## src/rtl/alu_fp_pkg.sv

```systemverilog
// alu_fp_pkg: opcodes, bf16 field layout and shared helpers for the fp ALUs
package alu_fp_pkg;
  localparam logic [3:0] ALU_ADD = 4'b0001;
  localparam logic [3:0] ALU_MUL = 4'b0010;
  localparam int EXP_W = 8;
  localparam int MAN_W = 7;
  localparam int BIAS = 127;
  localparam logic [15:0] NAN_C = 16'h7FC0;
  typedef struct packed {
    logic s;
    logic [EXP_W-1:0] e;
    logic [MAN_W-1:0] m;
  } bf16_t;
  function automatic logic [3:0] lzc11(input logic [10:0] v);
    lzc11 = 4'd11;
    for (int i = 0; i <= 10; i++) if (v[i]) lzc11 = 4'(10 - i);
  endfunction
endpackage

```

## src/rtl/fp_round_pack.sv

```systemverilog
// fp_round_pack: normalize {carry,hidden,frac7,g,r,s}, round to nearest even, range-check and pack bf16
module fp_round_pack import alu_fp_pkg::*; (
  input  logic              sign,
  input  logic signed [9:0] expo,
  input  logic [11:0]       sig,
  output logic [15:0]       y
);
  logic [3:0] lz;
  logic [10:0] n;
  logic signed [9:0] en, ef;
  logic rup;
  logic [8:0] m9;
  logic [6:0] frac;
  // one-step right shift on carry, else left shift by leading zeros; then RNE and exponent range check
  always_comb begin
    lz = lzc11(sig[10:0]);
    n = sig[11] ? {sig[11:2], |sig[1:0]} : sig[10:0] << lz;
    en = sig[11] ? expo + 10'sd1 : expo - signed'({6'd0, lz});
    rup = n[2] & (n[1] | n[0] | n[3]);
    m9 = {1'b0, n[10:3]} + {8'd0, rup};
    ef = en + signed'({9'd0, m9[8]});
    frac = m9[8] ? m9[7:1] : m9[6:0];
    y = sig == '0 ? 16'h0000 :
        ef >= 10'sd255 ? {sign, 8'hFF, 7'h00} :
        ef <= 10'sd0 ? 16'h0000 : {sign, ef[7:0], frac};
  end
endmodule

```

## src/rtl/alu_bf16.sv

```systemverilog
// alu_bf16: registered bf16 add/multiply with IEEE-style special-value handling
module alu_bf16 import alu_fp_pkg::*; (
  input  logic        clock,
  input  logic        reset,
  input  logic [15:0] a,
  input  logic [15:0] b,
  input  logic [3:0]  alu_ctrl,
  output logic [15:0] y
);
  bf16_t fa, fb;
  logic za, zb, ia, ib, na, nb, swap, sl, ss, is_mul, rp_s;
  logic [7:0] ma, mb, ml, ms, el, es, d;
  logic [4:0] sh;
  logic [31:0] al;
  logic [10:0] lx, sx;
  logic [11:0] add_sig, mul_sig, rp_sig;
  logic [15:0] p, rp_y, add_y, mul_y, y_next;
  logic signed [9:0] mul_exp, rp_exp;
  assign fa = a;
  assign fb = b;
  // subnormals carry a zero significand so they behave as zero through both datapaths
  always_comb begin
    za = fa.e == '0;
    zb = fb.e == '0;
    ia = &fa.e && fa.m == '0;
    ib = &fb.e && fb.m == '0;
    na = &fa.e && fa.m != '0;
    nb = &fb.e && fb.m != '0;
    ma = za ? 8'h00 : {1'b1, fa.m};
    mb = zb ? 8'h00 : {1'b1, fb.m};
    swap = b[14:0] > a[14:0];
    sl = swap ? fb.s : fa.s;
    ss = swap ? fa.s : fb.s;
    el = swap ? fb.e : fa.e;
    es = swap ? fa.e : fb.e;
    ml = swap ? mb : ma;
    ms = swap ? ma : mb;
    d = el - es;
    sh = d > 8'd31 ? 5'd31 : d[4:0];
    al = {ms, 24'd0} >> sh;
    lx = {ml, 3'b000};
    sx = {al[31:22], |al[21:0]};
    add_sig = sl == ss ? {1'b0, lx} + {1'b0, sx} : {1'b0, lx} - {1'b0, sx};
    p = ma * mb;
    mul_sig = {p[15:5], |p[4:0]};
    mul_exp = signed'({2'b00, fa.e}) + signed'({2'b00, fb.e}) - 10'(BIAS);
    is_mul = alu_ctrl == ALU_MUL;
    rp_s = is_mul ? fa.s ^ fb.s : sl;
    rp_exp = is_mul ? mul_exp : signed'({2'b00, el});
    rp_sig = is_mul ? mul_sig : add_sig;
    add_y = (na | nb | (ia & ib & (fa.s != fb.s))) ? NAN_C :
            (ia | ib) ? {ia ? fa.s : fb.s, 8'hFF, 7'h00} : rp_y;
    mul_y = (na | nb | (ia & zb) | (ib & za)) ? NAN_C :
            (ia | ib) ? {fa.s ^ fb.s, 8'hFF, 7'h00} : rp_y;
    y_next = alu_ctrl == ALU_ADD ? add_y : is_mul ? mul_y : 16'h0000;
  end
  fp_round_pack u_rp (
    .sign(rp_s),
    .expo(rp_exp),
    .sig(rp_sig),
    .y(rp_y)
  );
  // single output register; reset loads zero
  always_ff @(posedge clock) y <= reset ? 16'h0000 : y_next;
endmodule

```

## config.mk

```make
export PLATFORM = asap7
export DESIGN_NAME = alu_bf16
export DESIGN_NICKNAME = d
export VERILOG_FILES = /design/src/rtl/alu_fp_pkg.sv /design/src/rtl/fp_round_pack.sv /design/src/rtl/alu_bf16.sv
export SDC_FILE = /design/constraint.sdc
export NUM_CORES = 1
export LEC_CHECK = 0
export ABC_AREA = 0
export BUFFER_PORTS_ARGS = -buffer_cell BUFx2_ASAP7_75t_R
export CAP_MARGIN = 5
export CORE_MARGIN = 2
export CORE_UTILIZATION = 69
export CORNER = BC
export CTS_CLUSTER_SIZE = 28
export DETAILED_ROUTE_END_ITERATION = 6
export HOLD_SLACK_MARGIN = 8.0
export PLACE_DENSITY = 0.9
export SLEW_MARGIN = 20
export SYNTH_ARGS = -nofsm -noshare
export SYNTH_HDL_FRONTEND = slang
export SYNTH_HIERARCHICAL = 1
export SYNTH_MINIMUM_KEEP_SIZE = 0
export SYNTH_SLANG_ARGS = --single-unit
```

## constraint.sdc

```tcl
# times in ps, capacitances in fF
create_clock -name clock -period 3180 [get_ports clock]
set_clock_uncertainty 15 [all_clocks]
set_input_delay 477 -clock clock [delete_from_list [all_inputs] [get_ports clock]]
set_output_delay 477 -clock clock [all_outputs]
set_load 1 [all_outputs]
```

After elaboration in Yosys (flattened, before gate mapping)

Index checks and enable logic that the tools add are counted.

Bitwise logic cells: 13
Order comparisons: 4
$add $sub $neg: 9
Multipliers: 1
Div/mod/pow operators: 0
Multiplexer cells: 37
Shift-type cells: 2
Reduce and logical (&&, ||, !) cells: 16
Eq/ne operators: 4

Operators by type and width:

| kind                                                            | count |
|---|---|
| 2-to-1 mux 16 bit                                               | 9 |
| 2-to-1 mux 8 bit                                                | 6 |
| 2-to-1 mux 4 bit                                                | 8 |
| right shift 32 x 5 -> 32 bit                                    | 1 |
| 2-to-1 mux 12 bit                                               | 2 |
| OR reduction 22 bit                                             | 1 |
| 2-to-1 mux 10 bit                                               | 2 |
| zero test 8 bit                                                 | 2 |
| multiplier 8 x 8 -> 16 bit                                      | 1 |
| AND reduction 8 bit                                             | 2 |
| > comparator 15 bit                                             | 1 |
| zero test 7 bit                                                 | 2 |
| nonzero test 7 bit                                              | 2 |
| adder 11 x 11 -> 12 bit                                         | 1 |
| zero test 12 bit                                                | 1 |
| subtractor 11 x 11 -> 12 bit                                    | 1 |
| 2-to-1 mux 11 bit                                               | 1 |
| << shifter 11 x 4 -> 11 bit                                     | 1 |
| adder 10 x 2 -> 10 bit                                          | 1 |
| adder 10 x 2 -> 10 bit, second input constant                   | 1 |
| >= comparator 10 x 9 -> 1 bit, second input constant            | 1 |
| less-or-equal comparator 10 x 1 -> 1 bit, second input constant | 1 |
| subtractor 10 x 5 -> 10 bit                                     | 1 |
| subtractor 9 x 7 -> 10 bit, second input constant               | 1 |
| other kinds (18)                                                | 36 |

Bits in latches: 0
Register bits after elaboration: 16
RAM bits: 0
Bits in read-only memories: 0
Input port bits: 38
Memories kept: 0
Word-level logic and storage cells: 87

Longest topological paths before layout

Gate-level depths: netlist (run 1).

Word-level depth: 36
Gate-level depth with buffers: 55
Depth with buffers taken out: 46

Hierarchy

Netlist (run 1), hierarchy kept.

Modules (own cells, without submodules):

| module        | area an instance (sq um) | times used | sequential area each (sq um) | cells each |
|---|---|---|---|---|
| alu_bf16      | 95.193                   | 1          | 4.666                        | 887 |
| fp_round_pack | 32.892                   | 1          | 0.000                        | 306 |

Worst setup path after synthesis (run 1)

No wires, ideal clock.

Path type: in2reg
Start point: input port b[14]
End point: register y[6]
Path buffers: 7
Cell stages on the path: 50
Data required time: 3,157.5 ps
Arrival time: 1,562.7 ps
Library setup time: 7.5 ps
Setup slack: 1,594.8 ps
Path through: BUFx2 > OR4x1 > OR4x1 > BUFx2 > AND2x2 > BUFx2 > BUFx2 > AND3x1 > FAx1 > XOR2x2 > FAx1 > FAx1 > FAx1 > INVx1 > FAx1 > MAJx2 > MAJx2 > MAJx2 > [... 14 more ...] > AO221x1 > OA211x2 > AOI21x1 > AND4x2 > AND2x2 > AND3x1 > FAx1 > XOR2x2 > XNOR2x2 > NOR2x1 > AOI22x1 > OR5x1 > AO21x1 > BUFx2 > AND3x1 > OAI21x1 > OA222x2 > NOR2x1

Elaborated cells between the ends (all ways): 71
Classes of those cells: add/sub: 9; mul: 1; order compare: 4; eq/ne: 1; shift: 2; mux: 34; bitwise: 12; reduce/logical: 8

RTL lines:

| item                                                                    | line                           | RTL |
|---|---|---|
| from (decl)                                                             | alu_bf16.sv:6                  | `input logic [15:0] b,` |
| > comparator 15 bit                                                     | alu_bf16.sv:31                 | `swap = b[14:0] > a[14:0];` |
| 2-to-1 mux 8 bit (on tied branches)                                     | alu_bf16.sv:34, alu_bf16.sv:35 |  |
| subtractor 8 bit                                                        | alu_bf16.sv:38                 | `d = el - es;` |
| > comparator 8 x 5 -> 1 bit                                             | alu_bf16.sv:39                 | `sh = d > 8'd31 ? 5'd31 : d[4:0];` |
| 2-to-1 mux 5 bit                                                        | alu_bf16.sv:39                 |  |
| right shift 32 x 5 -> 32 bit                                            | alu_bf16.sv:40                 | `al = {ms, 24'd0} >> sh;` |
| OR reduction 22 bit                                                     | alu_bf16.sv:42                 | `sx = {al[31:22], \|al[21:0]};` |
| subtractor 11 x 11 -> 12 bit or adder 11 x 11 -> 12 bit (tied branches) | alu_bf16.sv:43                 | `add_sig = sl == ss ? {1'b0, lx} + {1'b0, sx} : {1'b0, lx} - {1'b0, sx};` |
| [... 2 more ...]                                                        | n/a                            |  |
| net rp_sig[10]                                                          | alu_bf16.sv:16                 | `logic [11:0] add_sig, mul_sig, rp_sig;` |
| [... 9 more ...]                                                        | n/a                            |  |
| 2-to-1 mux 16 bit                                                       | fp_round_pack.sv:25            | `ef <= 10'sd0 ? 16'h0000 : {sign, ef[7:0], frac};` |
| 2-to-1 mux 16 bit                                                       | fp_round_pack.sv:24            | `ef >= 10'sd255 ? {sign, 8'hFF, 7'h00} :` |
| 2-to-1 mux 16 bit (*)                                                   | fp_round_pack.sv:23            | `y = sig == '0 ? 16'h0000 :` |
| net rp_y[6]                                                             | alu_bf16.sv:17                 | `logic [15:0] p, rp_y, add_y, mul_y, y_next;` |
| 2-to-1 mux 16 bit                                                       | alu_bf16.sv:54                 | `(ia \| ib) ? {fa.s ^ fb.s, 8'hFF, 7'h00} : rp_y;` |
| 2-to-1 mux 16 bit                                                       | alu_bf16.sv:53                 | `mul_y = (na \| nb \| (ia & zb) \| (ib & za)) ? NAN_C :` |
| 2-to-1 mux 16 bit                                                       | alu_bf16.sv:55                 | `y_next = alu_ctrl == ALU_ADD ? add_y : is_mul ? mul_y : 16'h0000;` |
| 2-to-1 mux 16 bit (*)                                                   | alu_bf16.sv:55                 |  |
| to (signal assigned)                                                    | alu_bf16.sv:64                 | `always_ff @(posedge clock) y <= reset ? 16'h0000 : y_next;` |
| to (decl)                                                               | alu_bf16.sv:8                  | `output logic [15:0] y` |

Mark *: on every way through the listed nets, which the timed path passes. The rest lies on a longest branch.
A chain may end at the register's enable or synchronous reset.

Worst setup path in the final report (run 1)

Start point: input port a[12]
End point: register y[6]

Elaborated cells between the ends (all ways): 71
Classes of those cells: add/sub: 9; mul: 1; order compare: 4; eq/ne: 1; shift: 2; mux: 34; bitwise: 12; reduce/logical: 8

RTL lines:

| item                                                                    | line                           | RTL |
|---|---|---|
| from (decl)                                                             | alu_bf16.sv:5                  | `input logic [15:0] a,` |
| > comparator 15 bit                                                     | alu_bf16.sv:31                 |  |
| 2-to-1 mux 8 bit (on tied branches)                                     | alu_bf16.sv:34, alu_bf16.sv:35 |  |
| subtractor 8 bit                                                        | alu_bf16.sv:38                 |  |
| > comparator 8 x 5 -> 1 bit                                             | alu_bf16.sv:39                 |  |
| 2-to-1 mux 5 bit                                                        | alu_bf16.sv:39                 |  |
| right shift 32 x 5 -> 32 bit                                            | alu_bf16.sv:40                 |  |
| OR reduction 22 bit                                                     | alu_bf16.sv:42                 |  |
| subtractor 11 x 11 -> 12 bit or adder 11 x 11 -> 12 bit (tied branches) | alu_bf16.sv:43                 |  |
| [... 2 more ...]                                                        | n/a                            |  |
| net rp_sig[10]                                                          | alu_bf16.sv:16                 |  |
| [... 9 more ...]                                                        | n/a                            |  |
| 2-to-1 mux 16 bit                                                       | fp_round_pack.sv:25            |  |
| 2-to-1 mux 16 bit                                                       | fp_round_pack.sv:24            |  |
| 2-to-1 mux 16 bit (*)                                                   | fp_round_pack.sv:23            |  |
| net rp_y[6]                                                             | alu_bf16.sv:17                 |  |
| 2-to-1 mux 16 bit                                                       | alu_bf16.sv:54                 |  |
| 2-to-1 mux 16 bit                                                       | alu_bf16.sv:53                 |  |
| 2-to-1 mux 16 bit                                                       | alu_bf16.sv:55                 |  |
| 2-to-1 mux 16 bit (*)                                                   | alu_bf16.sv:55                 |  |

Marks and branches as above.

==> impl_metrics.py, run 1 <==
metrics = {
    "outcome": {
        "status": "completed",
    },
    "worst_setup_path": {
        "path_class": "in2reg",
        "worst-path-buf-inv": 2,
        "critPathMaxFanout": 28,
        "critical_path.top_delay_family": "simple AND/OR/NAND/NOR gates",
        "critical_path.startpoint": "a[12]",
        "critPathArrivalTime_ps": 1712,
        "critical-path-slowest-cell": "OR5x1_ASAP7_75t_R",
        "required_ps": 3200,
        "cp_num_cells": 45,
        "critical-path-top-cell-by-count": "FAx1_ASAP7_75t_R",
        "worst_setup_path_endpoint": "y[6]",
        "critPathLaunchType": "primary input",
        "max_stage_delay_ps": 86,
        "critPathCaptureType": "register",
    },
    "placement": {
        "gp_congestion": 0.645,
        "place.detailed.hpwl_um": 2230,
        "place.port_buffers": 53,
    },
    "logic_synthesis": {
        "synth_compound_gate_area_share": 0.317,
        "synth.net_count": 1278,
        "netlist_top_cells_count": "INVx1_ASAP7_75t_R (146), AND2x2_ASAP7_75t_R (121), AO21x1_ASAP7_75t_R (85), NAND2x1_ASAP7_75t_R (68), XNOR2x2_ASAP7_75t_R (68)",
        "synthFlopType": "DFFHQNx1_ASAP7_75t_R",
        "syn_avg_cell_area_um2": 0.107,
        "ys_async_sr_fraction": 0,
        "synth.lib_cells_used.distinct": 54,
        "synthDominantAreaCellType": "XNOR2x2_ASAP7_75t_R",
        "post_synth_and_or_nand_nor_area_fraction": 0.316,
        "post-synth-top-area-fraction": 0.0851,
        "ys.warnings.count": 33,
        "yosys.area_share.adder": 0.101,
        "post_synth_instance_area_um2": 128,
        "synthCells": 1193,
        "synth_comb_area_leader": "compound AO/OA/AOI/OAI gates",
        "synth_seq_cells": 16,
        "yosysMostFrequentCell": "INVx1_ASAP7_75t_R",
        "synthXorXnorAreaFrac": 0.119,
        "synth.area.top_cells": "XNOR2x2_ASAP7_75t_R (8.5%), AND2x2_ASAP7_75t_R (8.3%), FAx1_ASAP7_75t_R (7.5%)",
        "synth-seq-area-share": 0.0364,
    },
    "power_and_ir_drop": {
        "total_leakage_power_nw": 92.4,
        "power_total_uw": 161,
        "power.density_cell_area_nw_per_um2": 1270,
        "peakVddDrop_mv": 0.330,
    },
    "routing": {
        "drt_drc_violations_left": 0,
        "drtAntennaViolNets": 0,
        "avgRoutedWirePerCell_um": 2.17,
        "detailroute.via_count": 10600,
        "dr_wl_m4_um": 394,
        "routed_wl_um": 2730,
        "initialDrtViolationCount": 358,
        "number_of_optimization_iterations_in_the_first_detailed_route_pass": 4,
        "via_per_inst": 8.37,
        "wirelength_m2_um": 880,
        "wl_m3_um": 1400,
    },
    "timing": {
        "rsz0062_at_grt": "false",
        "fin_setup_tns_ps": 0,
        "timing_worst_slew_pin_value_ps": 177,
        "timing.final.max_slew_violations": 0,
        "setup_violations": 0,
        "hold_viol": 0,
        "timing.final.crit_share": 0.532,
        "slew_headroom": 0.447,
        "fin_crit_ps": 1691,
        "fmaxAchievable_ghz": 0.591,
    },
    "final_layout": {
        "insertedDiodeCount": 0,
        "total_area_of_multi_input_combinational_cells_um2": 109,
        "sequential_cell_area_um2": 4.67,
        "reg.largest.list": "y x16",
        "final_net_count": 1250,
        "largest-register": "y",
        "drive_above_1_share": 0.423,
        "area.growth.synth_to_final_pct": -0.535,
        "fill_cells": 945,
        "postLayoutCoreUtil": 0.710,
        "largest_reg_flops": 16,
    },
    "floorplan": {
        "die_x_um": 17.6,
        "initial_core_util": 0.714,
        "die_area_um2": 311,
        "core_region_area_um2": 179,
        "die_y_um": 17.6,
        "top_level_ports": 54,
        "standard_cell_row_count": 49,
    },
    "global_routing": {
        "grt_first_pass_wirelength_um": 4400,
        "grt_pass1_vias": 9289,
        "grt_remaining_overflow": 0,
        "groute.usage.overall": 0.103,
        "grt_max_degree": 34,
    },
    "cts": {
        "cts_root_buf": "BUFx4_ASAP7_75t_R",
        "postCtsSetupBuffers": 0,
        "cts.reportedPaths.clkPinSlew_ps": 13,
        "cts_sinks": 16,
        "cts_tree": "done",
        "cts-hold-fix-buffers": 0,
        "cts_resized": 0,
        "cts-htree-levels": 1,
        "clock_tree.buffer_depth": 2,
        "cts_buffers": 3,
    },
    "min_path": {
        "class_of_the_tightest_hold_or_removal_check": "in2reg",
        "startpoint_of_the_most_critical_hold_path": "reset",
    },
    "job": {
        "drv.max_cap_violation_count": 0,
    },
}
-- per-stage QoR --
step | instance area [µm²] | instances | hold WS (ps) | setup WS (ps)
finish | 127 | 1261 | 438 | 1489
global route | 127 | 1261 | 438 | 1461
CTS | 127 | 1261 | 437 | 1501
detailed placement | 127 | 1258 | 477 | 1457
global placement | 127 | 1258 | 477 | 1481
floorplan | 128 | 1193 | 458 | 1595
-- cells by family (layout without fill, tap and decap cells) --
group           after synthesis  in the layout
flops                        16             16
fa+ha+maj                    72             72
compound gates              340            340
simple gates                437            437
buf+inv                     233            203
xor+xnor                     95             95
-- placed cells by master, fill, tap and decap left out, drive strengths merged, types with 36 or more instances in the layout --
cell type / count
NOR2: 37
XNOR2: 72
BUF: 56
AND3: 69
NAND2: 68
OR2: 36
OA211: 54
INV: 147
AND2: 124
FA: 47
OA21: 59
OR3: 40
AO21: 86
-- worst min path at each step --
stage,to,depth (start not counted)
finish,y[6],2
global route,y[6],2
CTS,y[6],2
detailed placement,y[6],2
global placement,y[6],2
floorplan,y[6],1
-- cell type report --
| type | instances | share of cell area |
|---|---|---|
| sequential | 16 | 0.0366 |
| multi-input combinational | 944 | 0.858 |
| tap | 98 | 0.0224 |
| timing repair buffer | 53 | 0.0303 |
| clock buffer | 3 | 0.00240 |
| inverter | 147 | 0.0506 |
-- layer usage --
metal | share of wire | vias up | GRT usage
M1 | - | 3973 | -
M2 | 0.32 | 5625 | 0.240
M3 | 0.51 | 896 | 0.223
M4 | 0.14 | 65 | 0.0185
M5 | 0.022 | 0 | 0.0120
M6 | 0 | 0 | 0
M7 | 0 | - | 0
-- power by group --
part           total (mW)  switching (mW)  internal [mW]
clock             0.00441         0.00214        0.00227
combinational       0.149          0.0744         0.0741
sequential        0.00830       0.0000948        0.00820
total               0.161          0.0767         0.0845
Note: power is estimated with default switching activity, not from simulation.
==> run 2: changes to the inputs <==
--- a/config.mk
+++ b/config.mk
@@ -9,12 +9,12 @@
 export BUFFER_PORTS_ARGS = -buffer_cell BUFx2_ASAP7_75t_R
 export CAP_MARGIN = 5
 export CORE_MARGIN = 2
-export CORE_UTILIZATION = 69
+export CORE_UTILIZATION = 64
 export CORNER = BC
 export CTS_CLUSTER_SIZE = 28
 export DETAILED_ROUTE_END_ITERATION = 6
 export HOLD_SLACK_MARGIN = 8.0
-export PLACE_DENSITY = 0.9
+export PLACE_DENSITY = 0.85
 export SLEW_MARGIN = 20
 export SYNTH_ARGS = -nofsm -noshare
 export SYNTH_HDL_FRONTEND = slang
==> constraint.sdc (replaced) <==
# times in ps, capacitances in fF
create_clock -name clock -period 1693 [get_ports clock]
set_clock_uncertainty 15 [all_clocks]
set_input_delay 253.95 -clock clock [delete_from_list [all_inputs] [get_ports clock]]
set_output_delay 253.95 -clock clock [all_outputs]
set_load 1 [all_outputs]
==> run 2 against run 1 <==
Against the previous run: sequential share of layout area is essentially flat; critical path depth grew 2; clock power grew 130%; combinational power grew 87%; utilization shrank 5.2 points; critical path type unchanged; largest cell class unchanged.
==> impl_metrics.py, run 2 (synthesized netlist as in run 1, its figures left out) <==
metrics = {
    "outcome": {
        "status": "completed",
    },
    "worst_setup_path": {
        "critPathArrivalTime_ps": 1491,
        "critical-path-slowest-cell": "OAI21x1_ASAP7_75t_R",
        "critPathLaunchType": "primary input",
        "max_stage_delay_ps": 83,
        "path_class": "in2reg",
        "critPathMaxFanout": 33,
        "required_ps": 1713,
        "critPathCaptureType": "register",
    },
    "floorplan": {
        "die_area_um2": 329,
        "initial_core_util": 0.660,
        "die_y_um": 18.1,
        "die_x_um": 18.1,
        "core_region_area_um2": 194,
        "standard_cell_row_count": 51,
        "top_level_ports": 54,
    },
    "power_and_ir_drop": {
        "total_leakage_power_nw": 92.7,
        "peakVddDrop_mv": 0.887,
        "seqPwrFrac": 0.051,
        "net-switching-power_uw": 143,
        "power_total_uw": 303,
        "power.density_cell_area_nw_per_um2": 2380,
        "power.switching_fraction": 0.472,
        "power_frac_comb": 0.916,
        "clock_power_share": 0.033,
        "p_int_uw": 160,
    },
    "timing": {
        "timing.final.crit_share": 0.869,
        "timing_worst_slew_pin_value_ps": 183,
        "fin_crit_ps": 1470,
        "rsz0062_at_grt": "false",
        "fmaxAchievable_ghz": 0.680,
        "timing.final.max_slew_violations": 0,
        "finalWorstSetupSlack_ps": 223,
        "hold_viol": 0,
        "setup_violations": 0,
        "fin_hold_ws_ps": 215,
        "slew_headroom": 0.429,
        "fin_setup_tns_ps": 0,
    },
    "final_layout": {
        "fill_cells": 1085,
        "final_net_count": 1251,
        "sequential_cell_area_um2": 4.67,
        "largest-register": "y",
        "insertedDiodeCount": 0,
        "drive_above_1_share": 0.424,
        "largest_reg_flops": 16,
        "finalInstanceArea_um2": 128,
        "leading_cell_type_in_the_layout_fill_and_taps_excluded": "INVx1_ASAP7_75t_R",
        "area.growth.synth_to_final_pct": -0.284,
        "reg.largest.list": "y x16",
        "mostFrequentLayoutCells": "INVx1_ASAP7_75t_R (146), AND2x2_ASAP7_75t_R (121), AO21x1_ASAP7_75t_R (85), XNOR2x2_ASAP7_75t_R (68), NAND2x1_ASAP7_75t_R (68)",
        "total_area_of_multi_input_combinational_cells_um2": 109,
    },
    "global_routing": {
        "grt_pass1_vias": 9145,
        "grt_max_degree": 34,
        "grt_remaining_overflow": 0,
        "grt_first_pass_wirelength_um": 4420,
        "groute.usage.overall": 0.0977,
    },
    "placement": {
        "dpl_cell_area_um2": 127,
        "gp_congestion": 0.628,
        "place.detailed.hpwl_um": 2220,
        "worst_slack_after_detailed_placement_ps": 203,
        "place.port_buffers": 53,
    },
    "cts": {
        "clock_tree.buffer_depth": 2,
        "cts_buffers": 3,
        "cts-htree-levels": 1,
        "cts-hold-fix-buffers": 0,
        "cts_sinks": 16,
        "cts_root_buf": "BUFx4_ASAP7_75t_R",
        "cts_resized": 0,
        "postCtsSetupBuffers": 0,
        "cts.reportedPaths.clkPinSlew_ps": 14,
        "cts_tree": "done",
    },
    "routing": {
        "routed_wl_um": 2720,
        "via_per_inst": 8.18,
        "drtAntennaViolNets": 0,
        "avgRoutedWirePerCell_um": 2.15,
        "number_of_optimization_iterations_in_the_first_detailed_route_pass": 5,
        "dr_wl_m4_um": 353,
        "detailroute.via_count": 10400,
        "initialDrtViolationCount": 412,
        "wl_m3_um": 1380,
        "drt_drc_violations_left": 0,
        "wirelength_m2_um": 934,
    },
    "min_path": {
        "startpoint_of_the_most_critical_hold_path": "reset",
        "whs_endpoint": "y[6]",
        "class_of_the_tightest_hold_or_removal_check": "in2reg",
        "worst_hold_path.num_cells": 2,
    },
    "job": {
        "drv.max_cap_violation_count": 0,
    },
}
[run 2: changes by cell type in the layout (fill, tap and decap cells not counted), sizes merged]
| cell | change |
|---|---|
| BUF | +2 |
[run 2: metal layers]
metal,share of wire,global-route usage,up-vias
M1,-,-,3971
M4,0.13,0.0164,37
M2,0.34,0.235,5580
M7,0,0,-
M3,0.51,0.208,773
M6,0,0,0
M5,0.019,0.00912,0
[run 2: critical path, delay by kind of cell]
family / cells / cell delay, ps
XOR/XNOR: 4 / 113
AO/OA/AOI/OAI: 18 / 526
AND/OR/NAND/NOR: 16 / 396
buffers and inverters: 3 / 46
adder cells (fa/ha/maj): 6 / 129
[run 2: worst max-delay path by stage]
stage,cells past startpoint,start,end
global route,47,b[9],y[6]
finish,47,b[9],y[6]
floorplan,50,b[14],y[6]
CTS,47,b[9],y[6]
detailed placement,47,b[9],y[6]
global placement,47,b[9],y[6]
[run 2: layout make-up]
class | instances | area share
Tap cell | 102 | 0.0233
Multi-Input combinational cell | 944 | 0.855
Inverter | 147 | 0.0505
Timing Repair Buffer | 54 | 0.0309
Clock buffer | 4 | 0.00331
Sequential cell | 16 | 0.0365
[run 2: per-stage QoR]
stage | util | std cells
floorplan | - | 1193
global placement | 0.656 | 1263
detailed placement | 0.656 | 1263
CTS | 0.658 | 1267
global route | 0.658 | 1267
finish | 0.658 | 1267
[run 2: power by group through the flow]
| stage | logic (mW) | clock network (mW) | registers [mW] |
|---|---|---|---|
| 2_1_floorplan | 0.262 | 0 | 0.0160 |
| 3_3_place_gp | 0.273 | 0 | 0.0161 |
| 3_5_place_dp | 0.276 | 0 | 0.0161 |
| 4_1_cts | 0.277 | 0.0101 | 0.0156 |
| 5_1_grt | 0.288 | 0.0105 | 0.0156 |
| 6_report | 0.278 | 0.00994 | 0.0156 |
